This design was run with modified .lib files in place of the original ASAP7 PDK's. Gate delays, capacitances and power were changed (see the excerpt below), so these are not the results of the original ASAP7. The PDK's .lef, .gds and wire RC files are unchanged.

**config.mk**
```make
export PLATFORM = asap7
export DESIGN_NAME = synth_envelope
export DESIGN_NICKNAME = d
export VERILOG_FILES = /design/src/rtl/synth_pkg.sv /design/src/rtl/synth_env_tick.sv /design/src/rtl/synth_envelope.sv
export SDC_FILE = /design/constraint.sdc
export NUM_CORES = 1
export LEC_CHECK = 0
export BUFFER_PORTS_ARGS = -buffer_cell BUFx2_ASAP7_75t_R
export CAP_MARGIN = 20
export CELL_PAD_IN_SITES_DETAIL_PLACEMENT = 0
export CELL_PAD_IN_SITES_GLOBAL_PLACEMENT = 1
export CORE_MARGIN = 1
export CORE_UTILIZATION = 45
export CORNER = TC
export CTS_CLUSTER_SIZE = 10
export DETAILED_ROUTE_END_ITERATION = 10
export PLACE_DENSITY = 0.87
export SETUP_SLACK_MARGIN = 15.0
export SLEW_MARGIN = 20
export SYNTH_ARGS = -nofsm -noshare
export SYNTH_HDL_FRONTEND = slang
export SYNTH_HIERARCHICAL = 1
export SYNTH_MINIMUM_KEEP_SIZE = 0
export SYNTH_SLANG_ARGS = --single-unit
export TC_NLDM_LIB_FILES = /design/modified/asap7sc7p5t_AO_RVT_TT_nldm_211120.lib /design/modified/asap7sc7p5t_INVBUF_RVT_TT_nldm_220122.lib /design/modified/asap7sc7p5t_OA_RVT_TT_nldm_211120.lib /design/modified/asap7sc7p5t_SIMPLE_RVT_TT_nldm_211120.lib /design/modified/asap7sc7p5t_SEQ_RVT_TT_nldm_220123.lib
```
**constraint.sdc**
```tcl
# times in ps, capacitances in fF
create_clock -name clk -period 760 [get_ports clk]
set_input_delay 38 -clock clk [delete_from_list [all_inputs] [get_ports clk]]
set_output_delay 38 -clock clk [all_outputs]
set_load 2 [all_outputs]
```
**src/rtl/synth_pkg.sv**
```systemverilog
// Shared definitions for the synth voice path: envelope state encodings and wave constants.
package synth_pkg;

    typedef enum logic [2:0] {
        ENV_IDLE    = 3'd0,
        ENV_ATTACK  = 3'd1,
        ENV_DECAY   = 3'd2,
        ENV_SUSTAIN = 3'd3,
        ENV_RELEASE = 3'd4
    } env_state_t;

    localparam int         WAV_W   = 8;
    localparam logic [7:0] WAV_MID = 8'd128;

endpackage

```
**src/rtl/synth_env_tick.sv**
```systemverilog
// Envelope/LFO timebase: counts 0..TICK_DIV-1 and flags the last count as a one-cycle tick.
module synth_env_tick #(
    parameter int TICK_DIV = 1000
) (
    input  logic clk,
    input  logic rst,
    input  logic en,
    output logic tick
);

    localparam int CNT_W = (TICK_DIV > 2) ? $clog2(TICK_DIV) : 1;
    localparam logic [CNT_W-1:0] CNT_LAST = CNT_W'(TICK_DIV - 1);

    logic [CNT_W-1:0] cnt;

    always_ff @(posedge clk) begin
        if (rst || !en) begin
            cnt <= '0;
        end else if (cnt == CNT_LAST) begin
            cnt <= '0;
        end else begin
            cnt <= cnt + 1'b1;
        end
    end

    // Tick is a decode of the counter, so it lands in the same cycle the counter wraps.
    assign tick = (cnt == CNT_LAST);

endmodule

```
**src/rtl/synth_envelope.sv**
```systemverilog
// ADSR amplitude envelope: gate-driven level scales the wave about mid-scale.
// Optional PWM DAC output when SYNTH_ENV_PWM_EN is defined.
module synth_envelope
    import synth_pkg::*;
#(
    parameter int TICK_DIV = 1000,
    parameter int ACC_W    = 16
) (
    input  logic       clk,
    input  logic       rst,
    input  logic       en,
    input  logic       gate,
    input  logic [7:0] attack_rate,
    input  logic [7:0] decay_rate,
    input  logic [7:0] sustain_lvl,
    input  logic [7:0] release_rate,
    input  logic [7:0] wav_in,
    output logic [7:0] wav_out,
    output logic [7:0] env_level,
    output logic       busy
`ifdef SYNTH_ENV_PWM_EN
    ,
    output logic       pwm_out
`endif
);

    localparam logic [ACC_W-1:0] ACC_MAX = '1;

    env_state_t         state;
    logic [ACC_W-1:0]   acc;
    logic               gate_q;
    logic               tick;
    logic               rise;
    logic               fall;
    logic [7:0]         rate;
    logic [ACC_W:0]     step;
    logic [ACC_W:0]     sum;
    logic [ACC_W:0]     target;
    logic signed [8:0]  wav_s;
    logic signed [17:0] prod;

    synth_env_tick #(
        .TICK_DIV(TICK_DIV)
    ) u_tick (
        .clk (clk),
        .rst (rst),
        .en  (en),
        .tick(tick)
    );

    always_ff @(posedge clk) begin
        if (rst) begin
            gate_q <= 1'b0;
        end else begin
            gate_q <= gate;
        end
    end

    assign rise = gate & ~gate_q;
    assign fall = ~gate & gate_q;

    always_comb begin
        rate = 8'd0;
        case (state)
            ENV_ATTACK:  rate = attack_rate;
            ENV_DECAY:   rate = decay_rate;
            ENV_RELEASE: rate = release_rate;
            default:     rate = 8'd0;
        endcase
    end

    assign step   = (ACC_W+1)'(rate) + (ACC_W+1)'(1);
    assign sum    = {1'b0, acc} + step;
    assign target = {1'b0, sustain_lvl, {(ACC_W-8){1'b0}}};

    // Gate edges take priority over the tick; comparisons are rearranged to avoid signed underflow.
    always_ff @(posedge clk) begin
        if (rst || !en) begin
            state <= ENV_IDLE;
            acc   <= '0;
        end else begin
            case (state)
                ENV_IDLE: begin
                    acc <= '0;
                    if (rise) begin
                        state <= ENV_ATTACK;
                    end
                end
                ENV_ATTACK: begin
                    if (fall) begin
                        state <= ENV_RELEASE;
                    end else if (tick) begin
                        if (sum >= {1'b0, ACC_MAX}) begin
                            acc   <= ACC_MAX;
                            state <= ENV_DECAY;
                        end else begin
                            acc <= sum[ACC_W-1:0];
                        end
                    end
                end
                ENV_DECAY: begin
                    if (fall) begin
                        state <= ENV_RELEASE;
                    end else if (rise) begin
                        state <= ENV_ATTACK;
                    end else if (tick) begin
                        if ({1'b0, acc} <= target + step) begin
                            acc   <= target[ACC_W-1:0];
                            state <= ENV_SUSTAIN;
                        end else begin
                            acc <= acc - step[ACC_W-1:0];
                        end
                    end
                end
                ENV_SUSTAIN: begin
                    if (fall) begin
                        state <= ENV_RELEASE;
                    end else if (tick) begin
                        acc <= target[ACC_W-1:0];
                    end
                end
                ENV_RELEASE: begin
                    if (rise) begin
                        state <= ENV_ATTACK;
                    end else if (tick) begin
                        if ({1'b0, acc} <= step) begin
                            acc   <= '0;
                            state <= ENV_IDLE;
                        end else begin
                            acc <= acc - step[ACC_W-1:0];
                        end
                    end
                end
                default: begin
                    state <= ENV_IDLE;
                    acc   <= '0;
                end
            endcase
        end
    end

    assign env_level = acc[ACC_W-1 -: 8];
    assign busy      = (state != ENV_IDLE);

    // Gain is env_level/256, so full level yields 255/256 and the output never reaches 255.
    assign wav_s = $signed({1'b0, wav_in}) - 9'sd128;
    assign prod  = wav_s * $signed({1'b0, env_level});

    always_ff @(posedge clk) begin
        if (rst || !en) begin
            wav_out <= WAV_MID;
        end else begin
            wav_out <= WAV_MID + prod[15:8];
        end
    end

`ifdef SYNTH_ENV_PWM_EN
    logic [7:0] pwm_cnt;

    always_ff @(posedge clk) begin
        if (rst) begin
            pwm_cnt <= 8'd0;
            pwm_out <= 1'b0;
        end else begin
            pwm_cnt <= pwm_cnt + 8'd1;
            pwm_out <= (pwm_cnt < wav_out);
        end
    end
`endif

endmodule
```
**asap7_excerpts/config.mk**
```make
# From asap7/config.mk (excerpt)
# The design's config.mk overrides what is set with ?=.
export DONT_USE_CELLS          = *x1p*_ASAP7* *xp*_ASAP7*
export DONT_USE_CELLS          += SDF* ICG*
export MIN_ROUTING_LAYER       ?= M2
export MIN_CLK_ROUTING_LAYER   ?= M4
export MAX_ROUTING_LAYER       ?= M7
```
**asap7_excerpts/tech.lef**
```lef
# From asap7/lef/asap7_tech_1x_201209.lef (excerpt)
LAYER M1
  TYPE ROUTING ;
  DIRECTION VERTICAL ;
  PITCH 0.036 ;
  WIDTH 0.018 ;
END M1
LAYER M2
  TYPE ROUTING ;
  DIRECTION HORIZONTAL ;
  WIDTH 0.018 ;
  PITCH 0.045 0.036 ;
END M2
LAYER M3
  TYPE ROUTING ;
  DIRECTION VERTICAL ;
  PITCH 0.036 ;
  WIDTH 0.018 ;
END M3
LAYER M4
  TYPE ROUTING ;
  DIRECTION HORIZONTAL ;
  PITCH 0.048 ;
  WIDTH 0.024 ;
END M4
LAYER M5
  TYPE ROUTING ;
  DIRECTION VERTICAL ;
  PITCH 0.048 ;
  WIDTH 0.024 ;
END M5
LAYER M6
  TYPE ROUTING ;
  DIRECTION HORIZONTAL ;
  PITCH 0.064 ;
  WIDTH 0.032 ;
END M6
LAYER M7
  TYPE ROUTING ;
  DIRECTION VERTICAL ;
  PITCH 0.064 ;
  WIDTH 0.032 ;
  TYPE ROUTING ;
  DIRECTION VERTICAL ;
END M7
# From asap7/lef/asap7sc7p5t_28_R_1x_220121a.lef (excerpt)
SITE asap7sc7p5t
  CLASS CORE ;
  SIZE 0.054 BY 0.270 ;
END asap7sc7p5t
```
**asap7_excerpts/setRC.tcl**
```tcl
# From asap7/setRC.tcl (excerpt)
# Resistance in kohm and capacitance in fF, per um of wire. Final timing uses extracted values instead.
set_layer_rc -layer M2 -resistance 4.62311E-02 -capacitance 1.84542E-01
set_layer_rc -layer M3 -resistance 3.63251E-02 -capacitance 1.53955E-01
set_layer_rc -layer M4 -resistance 2.03083E-02 -capacitance 1.89434E-01
set_layer_rc -layer M5 -resistance 1.93005E-02 -capacitance 1.71593E-01
set_layer_rc -layer M6 -resistance 1.18619E-02 -capacitance 1.76146E-01
set_layer_rc -layer M7 -resistance 1.25311E-02 -capacitance 1.47030E-01
set_wire_rc -signal -resistance 3.23151E-02 -capacitance 1.73323E-01
set_wire_rc -clock -resistance 5.13971E-02 -capacitance 1.44549E-01
```
**asap7_excerpts/modified/cells.lib**
```liberty
/* Modified .lib (not the original ASAP7 values) */
/* An excerpt, not the whole library; the values are the modified ones that the flow read. It holds,
   for a selection of cell families, the type with the most total area after synthesis (run 1). Some
   cells of the worst setup path after synthesis (run 1) are included. Some of that path's arcs have
   their delay table, with only the index points near the path's slews and loads. Of an arc's
   conditions, only those that set its delay on the path are kept. Further tables are examples, with
   their first few index points only. All files have the units and conditions of the first. Other
   cells, attributes and tables are omitted. */
/* /design/modified/asap7sc7p5t_AO_RVT_TT_nldm_211120.lib (modified) */
library (asap7sc7p5t_AO_RVT_TT_nldm_211120) {
  delay_model : table_lookup;
  capacitive_load_unit (1,ff);
  leakage_power_unit : "1pW";
  time_unit : "1ps";
  voltage_unit : "1V";
  nom_voltage : 0.7;
  lu_table_template (delay_template_7x7_x1) {
    variable_1 : input_net_transition;
    variable_2 : total_output_net_capacitance;
  }
  cell (AO21x1_ASAP7_75t_R) {
    area : 0.08748;
    leakage_power () {
      value : 86.1464;
    }
    pin (Y) {
      direction : output;
      function : "(A1 * A2) + (B)";
      timing () {
        related_pin : "A1";
        timing_sense : positive_unate;
        timing_type : combinational;
        cell_rise (delay_template_7x7_x1) {
          index_1 ("5, 10");
          index_2 ("0.72, 1.44");
          values ( \
            "10.7702, 12.8842", \
            "11.4859, 13.5988" \
          );
        }
      }
    }
    pin (A1) {
      direction : input;
      capacitance : 0.489302;
      rise_capacitance : 0.489302;
      fall_capacitance : 0.481782;
    }
    pin (A2) {
      direction : input;
      capacitance : 0.501618;
      rise_capacitance : 0.501618;
      fall_capacitance : 0.501257;
    }
    pin (B) {
      direction : input;
      capacitance : 0.502249;
      rise_capacitance : 0.496769;
      fall_capacitance : 0.502249;
    }
  }
}
/* /design/modified/asap7sc7p5t_INVBUF_RVT_TT_nldm_220122.lib (modified) */
library (asap7sc7p5t_INVBUF_RVT_TT_nldm_211120) {
  lu_table_template (delay_template_7x7_x1) {
    variable_1 : input_net_transition;
    variable_2 : total_output_net_capacitance;
  }
  cell (BUFx2_ASAP7_75t_R) {
    area : 0.0729;
    leakage_power () {
      value : 90.0412;
    }
    pin (Y) {
      direction : output;
      function : "A";
      timing () {
        related_pin : "A";
        timing_sense : positive_unate;
        timing_type : combinational;
        cell_rise (delay_template_7x7_x1) {
          index_1 ("10, 20, 40, 80");
          index_2 ("2.88, 5.76, 11.52, 23.04");
          values ( \
            "26.0013, 33.2057, 46.6694, 73.3803", \
            "29.8525, 36.8961, 50.3567, 77.1228", \
            "36.3168, 43.4338, 56.952, 83.6494", \
            "45.031, 52.1996, 65.7904, 92.5509" \
          );
        }
      }
    }
    pin (A) {
      direction : input;
      capacitance : 0.475508;
      rise_capacitance : 0.475508;
      fall_capacitance : 0.475465;
    }
  }
  cell (INVx1_ASAP7_75t_R) {
    area : 0.04374;
    leakage_power () {
      value : 30.1837;
    }
    pin (Y) {
      direction : output;
      function : "!A";
      timing () {
        related_pin : "A";
        timing_sense : negative_unate;
        timing_type : combinational;
        cell_rise (delay_template_7x7_x1) {
          index_1 ("10, 20, 40");
          index_2 ("1.44, 2.88");
          values ( \
            "11.3836, 16.9666", \
            "14.9632, 20.7413", \
            "20.2846, 27.6714" \
          );
        }
      }
    }
    pin (A) {
      direction : input;
      capacitance : 0.51454;
      rise_capacitance : 0.51454;
      fall_capacitance : 0.514307;
    }
  }
}
/* /design/modified/asap7sc7p5t_OA_RVT_TT_nldm_211120.lib (modified) */
library (asap7sc7p5t_OA_RVT_TT_nldm_211120) {
  lu_table_template (delay_template_7x7_x1) {
    variable_1 : input_net_transition;
    variable_2 : total_output_net_capacitance;
  }
  cell (OA21x2_ASAP7_75t_R) {
    area : 0.10206;
    leakage_power () {
      value : 103.137;
    }
    pin (Y) {
      direction : output;
      function : "(A1 * B) + (A2 * B)";
    }
    pin (A1) {
      direction : input;
      capacitance : 0.510309;
      rise_capacitance : 0.503373;
      fall_capacitance : 0.510309;
    }
    pin (A2) {
      direction : input;
      capacitance : 0.5381;
      rise_capacitance : 0.53721;
      fall_capacitance : 0.5381;
    }
    pin (B) {
      direction : input;
      capacitance : 0.526842;
      rise_capacitance : 0.526842;
      fall_capacitance : 0.519902;
    }
  }
  cell (OAI21x1_ASAP7_75t_R) {
    area : 0.11664;
    pin (Y) {
      direction : output;
      function : "(!A1 * !A2) + (!B)";
      timing () {
        related_pin : "B";
        timing_sense : negative_unate;
        timing_type : combinational;
        when : "(!A1 * A2)";
        cell_rise (delay_template_7x7_x1) {
          index_1 ("5, 10, 20");
          index_2 ("0.72, 1.44, 2.88, 5.76");
          values ( \
            "4.05975, 5.09333, 7.14688, 11.1603", \
            "5.24575, 6.36551, 8.37743, 12.4034", \
            "6.94168, 8.47078, 10.9629, 15.0005" \
          );
        }
      }
    }
    pin (A1) {
      direction : input;
      capacitance : 1.02341;
      rise_capacitance : 1.02341;
      fall_capacitance : 1.00929;
    }
    pin (A2) {
      direction : input;
      capacitance : 0.876297;
      rise_capacitance : 0.876297;
      fall_capacitance : 0.876228;
    }
    pin (B) {
      direction : input;
      capacitance : 1.15063;
      rise_capacitance : 1.14867;
      fall_capacitance : 1.15063;
    }
  }
}
/* /design/modified/asap7sc7p5t_SIMPLE_RVT_TT_nldm_211120.lib (modified) */
library (asap7sc7p5t_SIMPLE_RVT_TT_nldm_211120) {
  lu_table_template (delay_template_7x7_x1) {
    variable_1 : input_net_transition;
    variable_2 : total_output_net_capacitance;
  }
  power_lut_template (power_template_7x7_x1) {
    variable_1 : input_transition_time;
    variable_2 : total_output_net_capacitance;
  }
  cell (AND2x2_ASAP7_75t_R) {
    area : 0.08748;
    leakage_power () {
      value : 73.3951;
    }
    pin (Y) {
      direction : output;
      function : "(A * B)";
      timing () {
        related_pin : "A";
        timing_sense : positive_unate;
        timing_type : combinational;
        cell_fall (delay_template_7x7_x1) {
          index_1 ("20, 40, 80");
          index_2 ("1.44, 2.88");
          values ( \
            "17.7937, 19.972", \
            "22.4421, 24.6832", \
            "29.4067, 31.8131" \
          );
        }
      }
    }
    pin (A) {
      direction : input;
      capacitance : 0.473659;
      rise_capacitance : 0.473659;
      fall_capacitance : 0.460701;
    }
    pin (B) {
      direction : input;
      capacitance : 0.515796;
      rise_capacitance : 0.515504;
      fall_capacitance : 0.515796;
    }
  }
  cell (FAx1_ASAP7_75t_R) {
    area : 0.20412;
    leakage_power () {
      value : 137.923;
    }
    pin (CON) {
      direction : output;
      function : "(!A * !B) + (!A * !CI) + (!B * !CI)";
      internal_power () {
        related_pin : "CI";
        when : "(!A * B)";
        rise_power (power_template_7x7_x1) {
          index_1 ("5, 10, 20");
          index_2 ("0.72, 1.44");
          values ( \
            "0.27807, 0.27915", \
            "0.276103, 0.277053", \
            "0.270101, 0.272984" \
          );
        }
      }
    }
    pin (SN) {
      direction : output;
      function : "(A * B * !CI) + (A * !B * CI) + (!A * B * CI) + (!A * !B * !CI)";
      timing () {
        related_pin : "B";
        timing_sense : non_unate;
        timing_type : combinational;
        cell_fall (delay_template_7x7_x1) {
          index_1 ("5, 10, 20, 40");
          index_2 ("0.72, 1.44, 2.88");
          values ( \
            "31.7516, 43.5658, 66.6672", \
            "32.8462, 44.6709, 67.93", \
            "35.3901, 47.3893, 70.5708", \
            "40.7321, 52.5574, 75.7526" \
          );
        }
      }
    }
    pin (A) {
      direction : input;
      capacitance : 1.84523;
      rise_capacitance : 1.84152;
      fall_capacitance : 1.84523;
    }
    pin (B) {
      direction : input;
      capacitance : 2.01668;
      rise_capacitance : 2.01582;
      fall_capacitance : 2.01668;
    }
    pin (CI) {
      direction : input;
      capacitance : 1.5094;
      rise_capacitance : 1.50722;
      fall_capacitance : 1.5094;
    }
  }
  cell (NAND2x1_ASAP7_75t_R) {
    area : 0.08748;
    leakage_power () {
      value : 61.1278;
    }
    pin (Y) {
      direction : output;
      function : "(!A) + (!B)";
      timing () {
        related_pin : "A";
        timing_sense : negative_unate;
        timing_type : combinational;
        cell_rise (delay_template_7x7_x1) {
          index_1 ("5, 10, 20");
          index_2 ("0.72, 1.44, 2.88");
          values ( \
            "8.50922, 10.9399, 15.6807", \
            "9.91585, 12.4263, 17.1513", \
            "12.9156, 15.3787, 20.1622" \
          );
        }
      }
    }
    pin (A) {
      direction : input;
      capacitance : 1.02979;
      rise_capacitance : 1.02979;
      fall_capacitance : 0.99213;
    }
    pin (B) {
      direction : input;
      capacitance : 1.02994;
      rise_capacitance : 1.0284;
      fall_capacitance : 1.02994;
    }
  }
  cell (NOR2x1_ASAP7_75t_R) {
    area : 0.08748;
    leakage_power () {
      value : 58.2646;
    }
    pin (Y) {
      direction : output;
      function : "(!A * !B)";
      timing () {
        related_pin : "A";
        timing_sense : negative_unate;
        timing_type : combinational;
        cell_rise (delay_template_7x7_x1) {
          index_1 ("5, 10, 20");
          index_2 ("0.72, 1.44, 2.88");
          values ( \
            "7.31197, 9.52236, 13.8769", \
            "8.49657, 10.7244, 15.1015", \
            "10.3774, 12.8564, 17.257" \
          );
        }
      }
    }
    pin (A) {
      direction : input;
      capacitance : 1.20163;
      rise_capacitance : 1.15649;
      fall_capacitance : 1.20163;
    }
    pin (B) {
      direction : input;
      capacitance : 1.22062;
      rise_capacitance : 1.22062;
      fall_capacitance : 1.21765;
    }
  }
  cell (OR3x1_ASAP7_75t_R) {
    area : 0.08748;
    leakage_power () {
      value : 57.2962;
    }
    pin (Y) {
      direction : output;
      function : "(A) + (B) + (C)";
      timing () {
        related_pin : "C";
        timing_sense : positive_unate;
        timing_type : combinational;
        cell_fall (delay_template_7x7_x1) {
          index_1 ("5, 10, 20");
          index_2 ("0.72, 1.44");
          values ( \
            "18.7336, 21.1289", \
            "19.4796, 21.8894", \
            "20.8789, 23.2854" \
          );
        }
      }
    }
    pin (A) {
      direction : input;
      capacitance : 0.520528;
      rise_capacitance : 0.520528;
      fall_capacitance : 0.518683;
    }
    pin (B) {
      direction : input;
      capacitance : 0.486695;
      rise_capacitance : 0.476734;
      fall_capacitance : 0.486695;
    }
    pin (C) {
      direction : input;
      capacitance : 0.486946;
      rise_capacitance : 0.476056;
      fall_capacitance : 0.486946;
    }
  }
  cell (XNOR2x2_ASAP7_75t_R) {
    area : 0.16038;
    leakage_power () {
      value : 167.941;
    }
    pin (Y) {
      direction : output;
      function : "(A * B) + (!A * !B)";
      timing () {
        related_pin : "A";
        timing_sense : negative_unate;
        timing_type : combinational;
        when : "!B";
        cell_rise (delay_template_7x7_x1) {
          index_1 ("5, 10");
          index_2 ("1.44, 2.88");
          values ( \
            "17.9389, 19.9961", \
            "18.7711, 20.8228" \
          );
        }
      }
      internal_power () {
        related_pin : "B";
        when : "!A";
        rise_power (power_template_7x7_x1) {
          index_1 ("5, 10, 20");
          index_2 ("1.44, 2.88, 5.76");
          values ( \
            "0.543557, 0.552257, 0.560806", \
            "0.539163, 0.547502, 0.555738", \
            "0.532691, 0.541031, 0.549735" \
          );
        }
      }
    }
    pin (A) {
      direction : input;
      capacitance : 0.81703;
      rise_capacitance : 0.81345;
      fall_capacitance : 0.81703;
    }
    pin (B) {
      direction : input;
      capacitance : 0.789892;
      rise_capacitance : 0.789892;
      fall_capacitance : 0.702047;
    }
  }
}
/* /design/modified/asap7sc7p5t_SEQ_RVT_TT_nldm_220123.lib (modified) */
library (asap7sc7p5t_SEQ_RVT_TT_nldm_220123) {
  lu_table_template (delay_template_7x7) {
    variable_1 : input_net_transition;
    variable_2 : total_output_net_capacitance;
  }
  power_lut_template (passive_power_template_7x1) {
    variable_1 : input_transition_time;
  }
  cell (DFFHQNx1_ASAP7_75t_R) {
    area : 0.2916;
    leakage_power () {
      value : 91.8948;
    }
    pin (QN) {
      direction : output;
      function : "IQN";
      timing () {
        related_pin : "CLK";
        timing_sense : non_unate;
        timing_type : rising_edge;
        cell_rise (delay_template_7x7) {
          index_1 ("5, 10");
          index_2 ("0.72, 1.44, 2.88");
          values ( \
            "31.4134, 34.6782, 39.9956", \
            "32.5696, 35.8381, 41.1566" \
          );
        }
      }
    }
    pin (CLK) {
      direction : input;
      capacitance : 0.479483;
      rise_capacitance : 0.479212;
      fall_capacitance : 0.479483;
      internal_power () {
        when : "(!D * !QN)";
        fall_power (passive_power_template_7x1) {
          index_1 ("5, 10, 20");
          values ( \
            "0.826325, 0.821383, 0.812889" \
          );
        }
      }
    }
    pin (D) {
      direction : input;
      capacitance : 0.56441;
      rise_capacitance : 0.56441;
      fall_capacitance : 0.561263;
    }
    ff (IQN,IQNN) {
      clocked_on : "CLK";
      next_state : "!D";
    }
  }
}
```
# results with the modified .lib
# The excerpt's cells in the synthesized netlist (run 1)
[synth_cell_usage]
columns = ["lib_cell", "n", "area_um2"]
rows = [
  ["DFFHQNx1", 38, 11.081],
  ["XNOR2x2", 66, 10.585],
  ["FAx1", 46, 9.390],
  ["AND2x2", 81, 7.086],
  ["INVx1", 125, 5.468],
  ["BUFx2", 54, 3.937],
  ["OA21x2", 37, 3.776],
  ["NAND2x1", 43, 3.762],
  ["OR3x1", 33, 2.887],
  ["NOR2x1", 30, 2.624],
  ["AO21x1", 24, 2.100],
  ["OAI21x1", 14, 1.633],
  ["other types (34)", 322, 41.043],
  ["total", 913, 105.370],
]

# Cell delays on the worst setup path before layout (run 1)
# Ideal clock, no wire load.
[synth_launch]
kind = "register -> register"
launch_clock_arrival_ps = 0.0
[synth_path_arcs]
columns = ["lib_cell", "pins", "edges", "in_slew_ps", "load_fF", "cell_delay_ps"]
rows = [
  ["DFFHQNx1", "CLK -> QN", "rise -> rise", 0.0, 0.48, 29.1],
  ["BUFx2", "A -> Y", "rise -> rise", 10.4, 4.98, 31.4],
  ["BUFx2", "A -> Y", "rise -> rise", 30.0, 7.32, 43.8],
  ["INVx1", "A -> Y", "rise -> fall", 42.0, 4.52, 30.4],
  ["AND2x2", "A -> Y", "fall -> fall", 37.1, 1.85, 22.4],
  ["FAx1", "A -> SN", "fall -> fall", 8.4, 1.98, 53.7],
  ["XOR2x2", "A -> Y", "fall -> rise", 40.4, 2.02, 27.2],
  ["FAx1", "B -> SN", "rise -> fall", 9.8, 0.51, 29.4],
  ["INVx1", "A -> Y", "fall -> rise", 19.1, 2.02, 16.9],
  ["FAx1", "B -> SN", "rise -> fall", 21.7, 2.03, 57.3],
  ["OA21x2", "B -> Y", "fall -> fall", 41.8, 0.54, 18.5],
  ["OA21x2", "A2 -> Y", "fall -> fall", 6.0, 0.49, 15.0],
  ["OR3x1", "C -> Y", "fall -> fall", 5.6, 1.15, 20.3],
  ["OAI21x1", "B -> Y", "fall -> rise", 10.2, 1.51, 6.5],
  ["FAx1", "CI -> CON", "rise -> fall", 19.5, 1.65, 20.9],
  ["INVx1", "A -> Y", "fall -> rise", 29.8, 1.51, 17.9],
  ["FAx1", "CI -> CON", "rise -> fall", 20.7, 1.91, 22.5],
  ["MAJx2", "B -> Y", "fall -> fall", 32.7, 0.97, 30.7],
  ["MAJx2", "C -> Y", "fall -> fall", 9.8, 1.78, 25.4],
  ["MAJx2", "C -> Y", "fall -> fall", 12.3, 0.97, 24.3],
  ["MAJx2", "C -> Y", "fall -> fall", 10.1, 0.82, 23.4],
  ["XNOR2x2", "A -> Y", "fall -> rise", 9.1, 0.52, 17.3],
  ["AND2x2", "B -> Y", "rise -> rise", 5.4, 0.56, 12.1],
]
[synth_path_end]
t_arrival_ps = 596.6
required_ps = 751.2
slack_ps = 154.6

# results with the modified .lib
==> run summary, run 1 <==
Status: complete, no violations
Sequential cell area fraction in the yosys report: 10.5%
CTS tree: done
Crit path capture: wav_out[6]
Pwr Density: 2570 nW/um2
Port Buffers: 60
Antenna cell count: 0
Fin nets: 1002
CTS clk-pin slew, worst paths: 33 ps
CTS Sinks: 38
Ratio of cells with drive above 1 in the final layout: 42.8%
Final worst-path cycle share: 83.8%
CP peak stage delay: 70 ps
Leakage: 0.0634 uW
Worst-path fanout max: 13
Placement Setup Slack: 134 ps
Pins Over Slew Limit: 0
Grt ovf: 0
Max capacitance violation total: 0
Register Area: 11.1 um2
Placed Cells: 1015
Synth Net Count: 1003
Syn Area/Cell: 0.115 um2
Area growth, synth to finish: 2.61%
R2R cell count: 22
CTS root buf: BUFx4
Worst R2R Start: acc[9]
Multi-input logic area: 82.7 um2
Routed WL: 2.18 mm
Final Hold Fails: 0
Total CTS buffers: 5
RSZ-0062 raised after global routing: no
Post-Synthesis Cell Area: 105 um2
Largest net degree at the start of global routing: 32
Reg2reg setup slack: 123 ps
Die ar.: 299 um2
Min Tclk post-route: 637 ps
Fin worst setup slack: 123 ps
CP max stage cell: DFFHQNx1
DRT Pass-1 Iters: 4
R2r endpoint: wav_out[6]
Worst setup SP type: register
Worst Tran Pin Value: 137 ps
YS warnings: 33
Crit path required time: 820 ps
Worst-skew pair later-pin latency: 71 ps
Pwr Total: 278 uW
Filler cell count: 1256
Vias per cell: 7.97
H-tree lvl count: 2
Global-route M4 utilization: 1.41%
Starting DRC count in detailed routing: 250
Post-cts sizing count: 0
Fmax achieved: 1570 MHz
Worst hold path type: in -> reg
Vias in the first global route: 7480
Core Rows: 56
Setup violators final: 0
Most frequent cells in the layout: INVx1, AND2x2, XNOR2x2
Syn Inst Count: 913
Dominant synthesized flop cell: DFFHQNx1
GR peak layer: M3
GRT Util Overall: 8.76%
Global-route wire length before repair: 3.53 mm
Peak VDD IR: 1.14 mV
M3 Use GR: 19.7%
Core Region: 230 um2
Vias post-DR: 8169
Netlist cell types: 46
Post-DR wirelength/cell: 2.13 um
# hold bufs at CTS: 2
Rel. slew slack: 57.3%
Ys async rst share: 0%
Die Wd: 17.3 um
# IOs: 61
Seq cells post-synth: 38
Worst EP arrival: 696 ps
Critical Path Most Common Cell: FAx1
CTS max path bufs: 2
Starting density of the core: 45.8%
Clock Skews: 5.88 ps
Commonest non-fill, non-tap cell in the layout: INVx1
CP cell instances: INVx1 > AND2x2 > XNOR2x2 > XNOR2x2 > FAx1 > INVx1 > FAx1 > INVx1 > FAx1 > OA21x2 > OA21x2 > OR3x1 > OAI21x1 > FAx1 > INVx1 > FAx1 > MAJx2 > MAJx2 > MAJx2 > MAJx2 > XNOR2x2 > AND2x2
Crit. Startpoint: acc[9]
Crit Path Category: reg -> reg
Final ANT Viol Nets: 0
M2 global-route usage: 19.2%
Non-filler cells, final: 1025
Setup bufs post-CTS: 0
Final setup TNS: 0 ps
Crit. End Element: register
Routability cong.: 0.574
Die Height: 17.3 um
Detail Placement HPWL: 1.74 mm
Post-route DRC: 0
## how the worst min path moves through the flow
stage	startpoint	end	slack, ps	cells past startpoint
after detailed placement	u_tick/cnt[2]	u_tick/cnt[2]	45	2
after global routing	en	u_tick/cnt[5]	7	3
after global placement	u_tick/cnt[2]	u_tick/cnt[2]	44	2
after floorplan	u_tick/cnt[2]	u_tick/cnt[2]	43	2
final	en	u_tick/cnt[5]	10	3
after CTS	en	u_tick/cnt[2]	8	3
## Yosys cell counts (24+ instances only)
cell | instances | share of area [%]
NAND2x1 | 43 | 3.6
FAx1 | 46 | 8.9
DFFHQNx1 | 38 | 11
NOR2x1 | 30 | 2.5
AND2x2 | 81 | 6.7
OA21x2 | 37 | 3.6
XNOR2x2 | 66 | 10
BUFx2 | 54 | 3.7
AND3x1 | 40 | 3.3
AND4x1 | 25 | 2.4
MAJx2 | 25 | 3.1
INVx1 | 125 | 5.2
OR3x1 | 33 | 2.7
AO21x1 | 24 | 2.0
## cell type report
| cell class | instances | area share (%) |
|---|---|---|
| repair buffers | 63 | 4.26 |
| flip-flops and latches | 38 | 10.2 |
| multi-input cells | 676 | 76.5 |
| well taps | 112 | 3.02 |
| clock buffers | 5 | 0.472 |
| inverters | 128 | 5.23 |
| clock inverters | 3 | 0.270 |
## where the power goes
group	internal [uW]	switching (uW)
clock	16.3	24.0
sequential	90.1	5.87
combinational	78.2	63.0
## flip-flops by register name, summed over array words and instances (netlist names)
name and cells:
acc 16, gate_q 1, state 3, u_tick/cnt 10, wav_out 8
## logic make-up (layout without fill, tap and decap cells)
kind of cell,count (synthesis),after routing,share of synthesized area (%)
adders and majority gates,71,71,12.0
buffers and inverters,199,199,11.0
xor gates and xnor gates,79,79,12.0
DFF,38,38,10.5
and+or+nand+nor,322,322,28.3
AOI/OAI and AO/OA,204,204,26.1
## critical path, delay by kind of cell (launching register included)
family          cells  cell delay, ps
simple gates        3              64
compound gates      3              44
xor+xnor            3              57
buf+inv             4             109
flops               1              70
fa+ha+maj           9             278
## routing by layer
metal  vias up  share of wire [%]  wire length [um]
M1        3089                  -                 -
M2        4543                 35               765
M3         476                 54              1180
M4          61                8.1               176
M5           0                2.5                55
M6           0                  0                 0
M7           -                  0                 0
## through the flow
stage          hold slack, ps  area, um2  utilization, %
3_5_place_dp             44.6        107            46.5
6_report                 9.97        108            47.0
3_3_place_gp             44.2        107            46.5
2_1_floorplan            42.6        105               -
5_1_grt                  6.82        108            47.0
4_1_cts                  8.22        108            47.0
Power figures use the tool's default switching activity.
==> run 2: changes to the inputs <==
--- a/config.mk
+++ b/config.mk
@@ -10,11 +10,11 @@
 export CELL_PAD_IN_SITES_DETAIL_PLACEMENT = 0
 export CELL_PAD_IN_SITES_GLOBAL_PLACEMENT = 1
 export CORE_MARGIN = 1
-export CORE_UTILIZATION = 45
+export CORE_UTILIZATION = 44
 export CORNER = TC
 export CTS_CLUSTER_SIZE = 10
 export DETAILED_ROUTE_END_ITERATION = 10
-export PLACE_DENSITY = 0.87
+export PLACE_DENSITY = 0.88
 export SETUP_SLACK_MARGIN = 15.0
 export SLEW_MARGIN = 20
 export SYNTH_ARGS = -nofsm -noshare
==> constraint.sdc (replaced) <==
# times in ps, capacitances in fF
create_clock -name clk -period 560 [get_ports clk]
set_input_delay 28 -clock clk [delete_from_list [all_inputs] [get_ports clk]]
set_output_delay 28 -clock clk [all_outputs]
set_load 2 [all_outputs]
# results with the modified .lib
==> run 2 against run 1 <==
Routed wire length increased by 2.6%. Cell area rose by 3.6%. Via count barely moved. First-iteration DRC count rose by 2.4%. Count of clock-buffer cells in the layout stayed put. Flip-flop and latch count unchanged. Register-to-register slack lost 90 ps. Sequential share of layout area down 0.35 points. Worst hold slack worse by 5.4 ps. Non-clock buffer count grew 39. Largest cell class unchanged. Largest power group unchanged.
==> run summary, run 2 (synthesis results as in run 1) <==
Rel. slew slack: 65.3%
Dpl cell area: 110 um2
Post-route DRC: 0
Peak VDD IR: 1.51 mV
End point of the worst hold path: u_tick/cnt[5]
Fin nets: 1041
Core Rows: 57
DR WL M3: 1.19 mm
Detail Placement HPWL: 1.78 mm
Final Hold Fails: 0
Total CTS buffers: 5
Fmax achieved: 1900 MHz
Post-DR wirelength/cell: 2.10 um
Final worst-path cycle share: 93.9%
Leakage: 0.0687 uW
CP peak stage delay: 52 ps
CTS Sinks: 38
Reg2reg setup slack: 34 ps
Area growth, synth to finish: 6.35%
Worst hold path type: in -> reg
Worst R2R Start: acc[8]
Critical Path Most Common Cell: MAJx2
Ratio of cells with drive above 1 in the final layout: 45.9%
CTS clk-pin slew, worst paths: 29 ps
Final setup TNS: 0 ps
Placed Cells: 1043
Vias in the first global route: 7519
H-tree lvl count: 2
M4 Wirelength: 181 um
Pwr Density: 3400 nW/um2
Final ANT Viol Nets: 0
Crit. End Element: register
GRT Util Overall: 8.82%
Starting density of the core: 44.3%
Routed WL: 2.24 mm
HP Start: rst
Vias post-DR: 8162
Max capacitance violation total: 0
Pins Over Slew Limit: 0
Port Buffers: 60
Hold WS: 4.56 ps
CTS tree: done
CP max stage cell: FAx1
Non-filler cells, final: 1066
Core Region: 238 um2
Cell area after layout: 112 um2
Die ar.: 305 um2
Top reg by flops: acc
Pwr Total: 381 uW
Worst Tran Pin Value: 111 ps
Worst-skew pair later-pin latency: 69 ps
Global-route wire length before repair: 3.59 mm
Antenna cell count: 0
Largest register FFs: 16
# IOs: 61
R2r endpoint: wav_out[6]
Die Wd: 17.5 um
Grt ovf: 0
CP cell instances: INVx5 > BUFx3 > AND2x2 > FAx1 > FAx1 > AO22x1 > AND4x1 > AOI21x1 > MAJx2 > OA21x2 > OR3x1 > OAI21x1 > FAx1 > INVx1 > FAx1 > MAJx2 > MAJx2 > MAJx2 > MAJx2 > XNOR2x2 > AND2x2
Hold-critical path depth: 4
Clock Skews: 4.62 ps
Worst-path fanout max: 5
Filler cell count: 1267
CP bufs+invs: 3
RSZ-0062 raised after global routing: yes
Commonest non-fill, non-tap cell in the layout: INVx1
Starting DRC count in detailed routing: 256
Setup violators final: 0
M2 WL: 817 um
CTS max path bufs: 2
Die Height: 17.5 um
Crit Path Category: reg -> reg
Vias per cell: 7.66
DRT Pass-1 Iters: 4
R2R cell count: 21
Delay-heaviest family, CP: adder cells
Largest net degree at the start of global routing: 23
Min Tclk post-route: 526 ps
Status: complete, no violations
Most frequent cells in the layout: INVx1, AND2x2, XNOR2x2
Crit path required time: 620 ps
CTS root buf: BUFx4
Biggest regs: acc (16), u_tick/cnt (10), wav_out (8)
Routability cong.: 0.583
Worst setup SP type: register
Worst EP arrival: 586 ps
[run 2: cell count changes in the layout (fill, tap and decap cells not counted), moves of 3 or more]
| cell | change |
|---|---|
| BUFx3 | +37 |
| AND2x4 | +3 |
| INVx1 | -6 |
| AND2x2 | -3 |
| INVx3 | +3 |
[run 2: how the worst max path moves through the flow]
stage / to / depth (start not counted) / slack (ps) / start
2_1_floorplan: wav_out[6] / 24 / 8 / acc[8]
3_3_place_gp: wav_out[6] / 22 / 15 / wav_in[6]
3_5_place_dp: wav_out[6] / 22 / 4 / wav_in[6]
4_1_cts: wav_out[6] / 21 / 16 / acc[9]
5_1_grt: wav_out[6] / 23 / 14 / acc[9]
6_report: wav_out[6] / 21 / 34 / acc[8]
[run 2: what timing repair did]
action / CTS / global route
endpoints found under the hold margin: 1 / 2
setup endpoints to repair: 1 / 8
hold buffers: 2 / 1
gates cloned: 0 / 0
setup buffers: 1 / 11
pin swaps: 1 / 7
gates resized for setup: 0 / 3
[run 2: final cells by class]
cell class | count | area (um2) | share of cell area, %
tap | 114 | 3.32 | 2.97
clock inverter | 3 | 0.233 | 0.208
sequential | 38 | 11.1 | 9.90
multi-input combinational | 676 | 82.9 | 74.0
clock buffer | 5 | 0.510 | 0.455
timing repair buffer | 102 | 8.06 | 7.19
inverter | 128 | 5.95 | 5.31
[run 2: worst register-to-register path, stage by stage, from the launching register on]
cell and delay [ps]:
DFFHQNx1 49, INVx5 13, BUFx3 27, AND2x2 18, FAx1 51, FAx1 52, AO22x1 20, AND4x1 22
AOI21x1 6, MAJx2 26, OA21x2 16, OR3x1 19, OAI21x1 7, FAx1 18, INVx1 17, FAx1 22
MAJx2 29, MAJx2 26, MAJx2 25, MAJx2 24, XNOR2x2 17, AND2x2 12
[run 2: metal layers]
layer	GRT usage, %	part of all wire [%]	vias to the layer above
M1	-	-	3164
M2	19.8	37	4484
M3	19.5	53	457
M4	1.60	8.1	57
M5	1.52	2.3	0
M6	0	0	0
M7	0	0	-
[run 2: power breakdown]
group          switching (uW)  internal, uW  leakage, uW
registers                4.48           122      0.00336
clock network            30.8          21.2     0.000545
logic                    90.0           112       0.0648
[run 2: per-stage QoR]
stage	utilization [%]	worst slack, ps
after floorplan	-	8.23
after global placement	46.3	14.7
after detailed placement	46.3	4.06
after CTS	46.7	16.4
after global routing	47.1	14.0
final	47.1	33.9
==> run 3: changes to the inputs <==
--- a/config.mk
+++ b/config.mk
@@ -14,7 +14,7 @@
 export CORNER = TC
 export CTS_CLUSTER_SIZE = 10
 export DETAILED_ROUTE_END_ITERATION = 10
-export PLACE_DENSITY = 0.88
+export PLACE_DENSITY = 0.78
 export SETUP_SLACK_MARGIN = 15.0
 export SLEW_MARGIN = 20
 export SYNTH_ARGS = -nofsm -noshare
# results with the modified .lib
==> run 3 against run 2 <==
Routed wire length up 1.7%. Critical path depth up 1. Via count up 1.8%. Count of clock-buffer cells in the layout up 1. Critical path type unchanged. Worst setup slack worse by 5.4 ps. Cell area down 0.27%. Largest power group unchanged. Register-to-register slack worse by 5 ps. Global-route usage up 0.21 points. Largest cell class unchanged.
==> run summary, run 3 (synthesis results as in run 1) <==
Antenna cell count: 0
Min Tclk post-route: 532 ps
Vias per cell: 7.82
Die Wd: 17.5 um
Peak VDD IR: 1.18 mV
Area growth, synth to finish: 6.06%
Starting DRC count in detailed routing: 250
CTS root buf: BUFx4
Internal: 257 uW
# IOs: 61
CTS Sinks: 38
CTS max path bufs: 2
Crit Path Category: reg -> reg
Final setup TNS: 0 ps
Final worst-path cycle share: 94.9%
Worst R2R Start: acc[8]
Clk pwr share: 13.8%
Rel. slew slack: 63.4%
Most frequent cells in the layout: INVx1, AND2x2, XNOR2x2
Largest net degree at the start of global routing: 23
Core Rows: 57
Detail Placement HPWL: 1.82 mm
GRT Util Overall: 9.02%
Total CTS buffers: 5
Max capacitance violation total: 0
Dpl cell area: 110 um2
Routed WL: 2.27 mm
CTS tree: done
Pwr Density: 3400 nW/um2
Global-route wire length before repair: 3.65 mm
Fin nets: 1037
Routability cong.: 0.561
Worst EP arrival: 593 ps
Commonest non-fill, non-tap cell in the layout: INVx1
H-tree lvl count: 2
Comb power frac: 52.7%
Worst-path fanout max: 8
Biggest regs: acc (16), u_tick/cnt (10), wav_out (8)
Die Height: 17.5 um
Port Buffers: 60
CTS clk-pin slew, worst paths: 30 ps
Setup violators final: 0
Status: complete, no violations
Crit. Startpoint: acc[8]
Pwr Total: 380 uW
RSZ-0062 raised after global routing: yes
R2r endpoint: wav_out[6]
Fmax achieved: 1880 MHz
Vias in the first global route: 7587
Final Hold Fails: 0
Post-route DRC: 0
Net Sw Frac: 32.4%
Clock Skews: 4.26 ps
Grt ovf: 0
Post-DR wirelength/cell: 2.14 um
R2R cell count: 22
Ratio of cells with drive above 1 in the final layout: 45.6%
Sequential group share of total power: 33.5%
Die ar.: 305 um2
Worst-skew pair later-pin latency: 68 ps
Reg2reg setup slack: 28 ps
Crit path capture: wav_out[6]
DRT Pass-1 Iters: 4
Leakage: 0.0684 uW
Top reg by flops: acc
Worst setup SP type: register
Crit. End Element: register
Pins Over Slew Limit: 0
Worst Tran Pin Value: 117 ps
Final ANT Viol Nets: 0
Psw: 123 uW
Core Region: 238 um2
Worst hold path type: in -> reg
Crit path required time: 621 ps
Vias post-DR: 8306
Largest register FFs: 16
Cell area after layout: 112 um2
Starting density of the core: 44.3%
run 3: worst min-delay path by stage:
stage | depth (start not counted) | end | slack, ps | from
after detailed placement | 2 | u_tick/cnt[2] | 45 | u_tick/cnt[2]
final | 4 | u_tick/cnt[6] | 3 | rst
after CTS | 4 | u_tick/cnt[6] | 2 | rst
after global placement | 2 | u_tick/cnt[2] | 44 | u_tick/cnt[2]
after global routing | 4 | u_tick/cnt[6] | 2 | rst
after floorplan | 1 | gate_q | 33 | gate
run 3: layout make-up:
cell class,instances,area [um2]
multi-input combinational,676,82.9
inverter,128,5.95
timing repair buffer,98,7.77
sequential,38,11.1
fill,1304,126
clock inverter,2,0.131
clock buffer,6,0.612
tap,114,3.32
run 3: power groups by stage:
| stage | clock network (uW) | logic [uW] | registers [uW] |
|---|---|---|---|
| floorplan | 0 | 181 | 130 |
| global placement | 0 | 199 | 132 |
| detailed placement | 0 | 199 | 132 |
| CTS | 53.5 | 200 | 127 |
| global route | 56.2 | 209 | 128 |
| finish | 52.4 | 201 | 127 |
run 3: through the flow:
step | setup WS, ps | hold WS, ps | cells | utilization [%]
2_1_floorplan | 8.23 | 32.9 | 913 | -
3_3_place_gp | 23.2 | 44.1 | 1046 | 46.4
3_5_place_dp | 19.7 | 44.7 | 1046 | 46.4
4_1_cts | 17.4 | 2.22 | 1057 | 46.8
5_1_grt | 0.305 | 1.78 | 1062 | 47.0
6_report | 28.5 | 3.39 | 1062 | 47.0
run 3: routing by layer:
layer	routed length [um]	part of all wire, %	global-route usage (%)
M2	857	38	20.4
M3	1200	53	20.1
M4	175	7.7	1.53
M5	42	1.8	1.32
M6	0	0	0
M7	0	0	0
run 3: worst max-delay path, cell delays in order (launching register included):
cell	delay (ps)
DFFHQNx1	49
INVx5	15
AND2x4	17
FAx1	16
INVx1	15
FAx1	32
INVx1	17
FAx1	33
INVx1	15
FAx1	53
OA21x2	20
OA21x2	15
OR3x1	19
OAI21x1	7
FAx1	22
INVx1	20
FAx1	23
MAJx2	30
MAJx2	26
MAJx2	25
MAJx2	24
XNOR2x2	17
AND2x2	12
run 3: repair_timing:
item	in CTS	in global routing
endpoints found under the hold margin	6	0
resized for setup	0	2
hold buffers	3	0
endpoints found under the setup margin	0	8
setup buffers	0	5
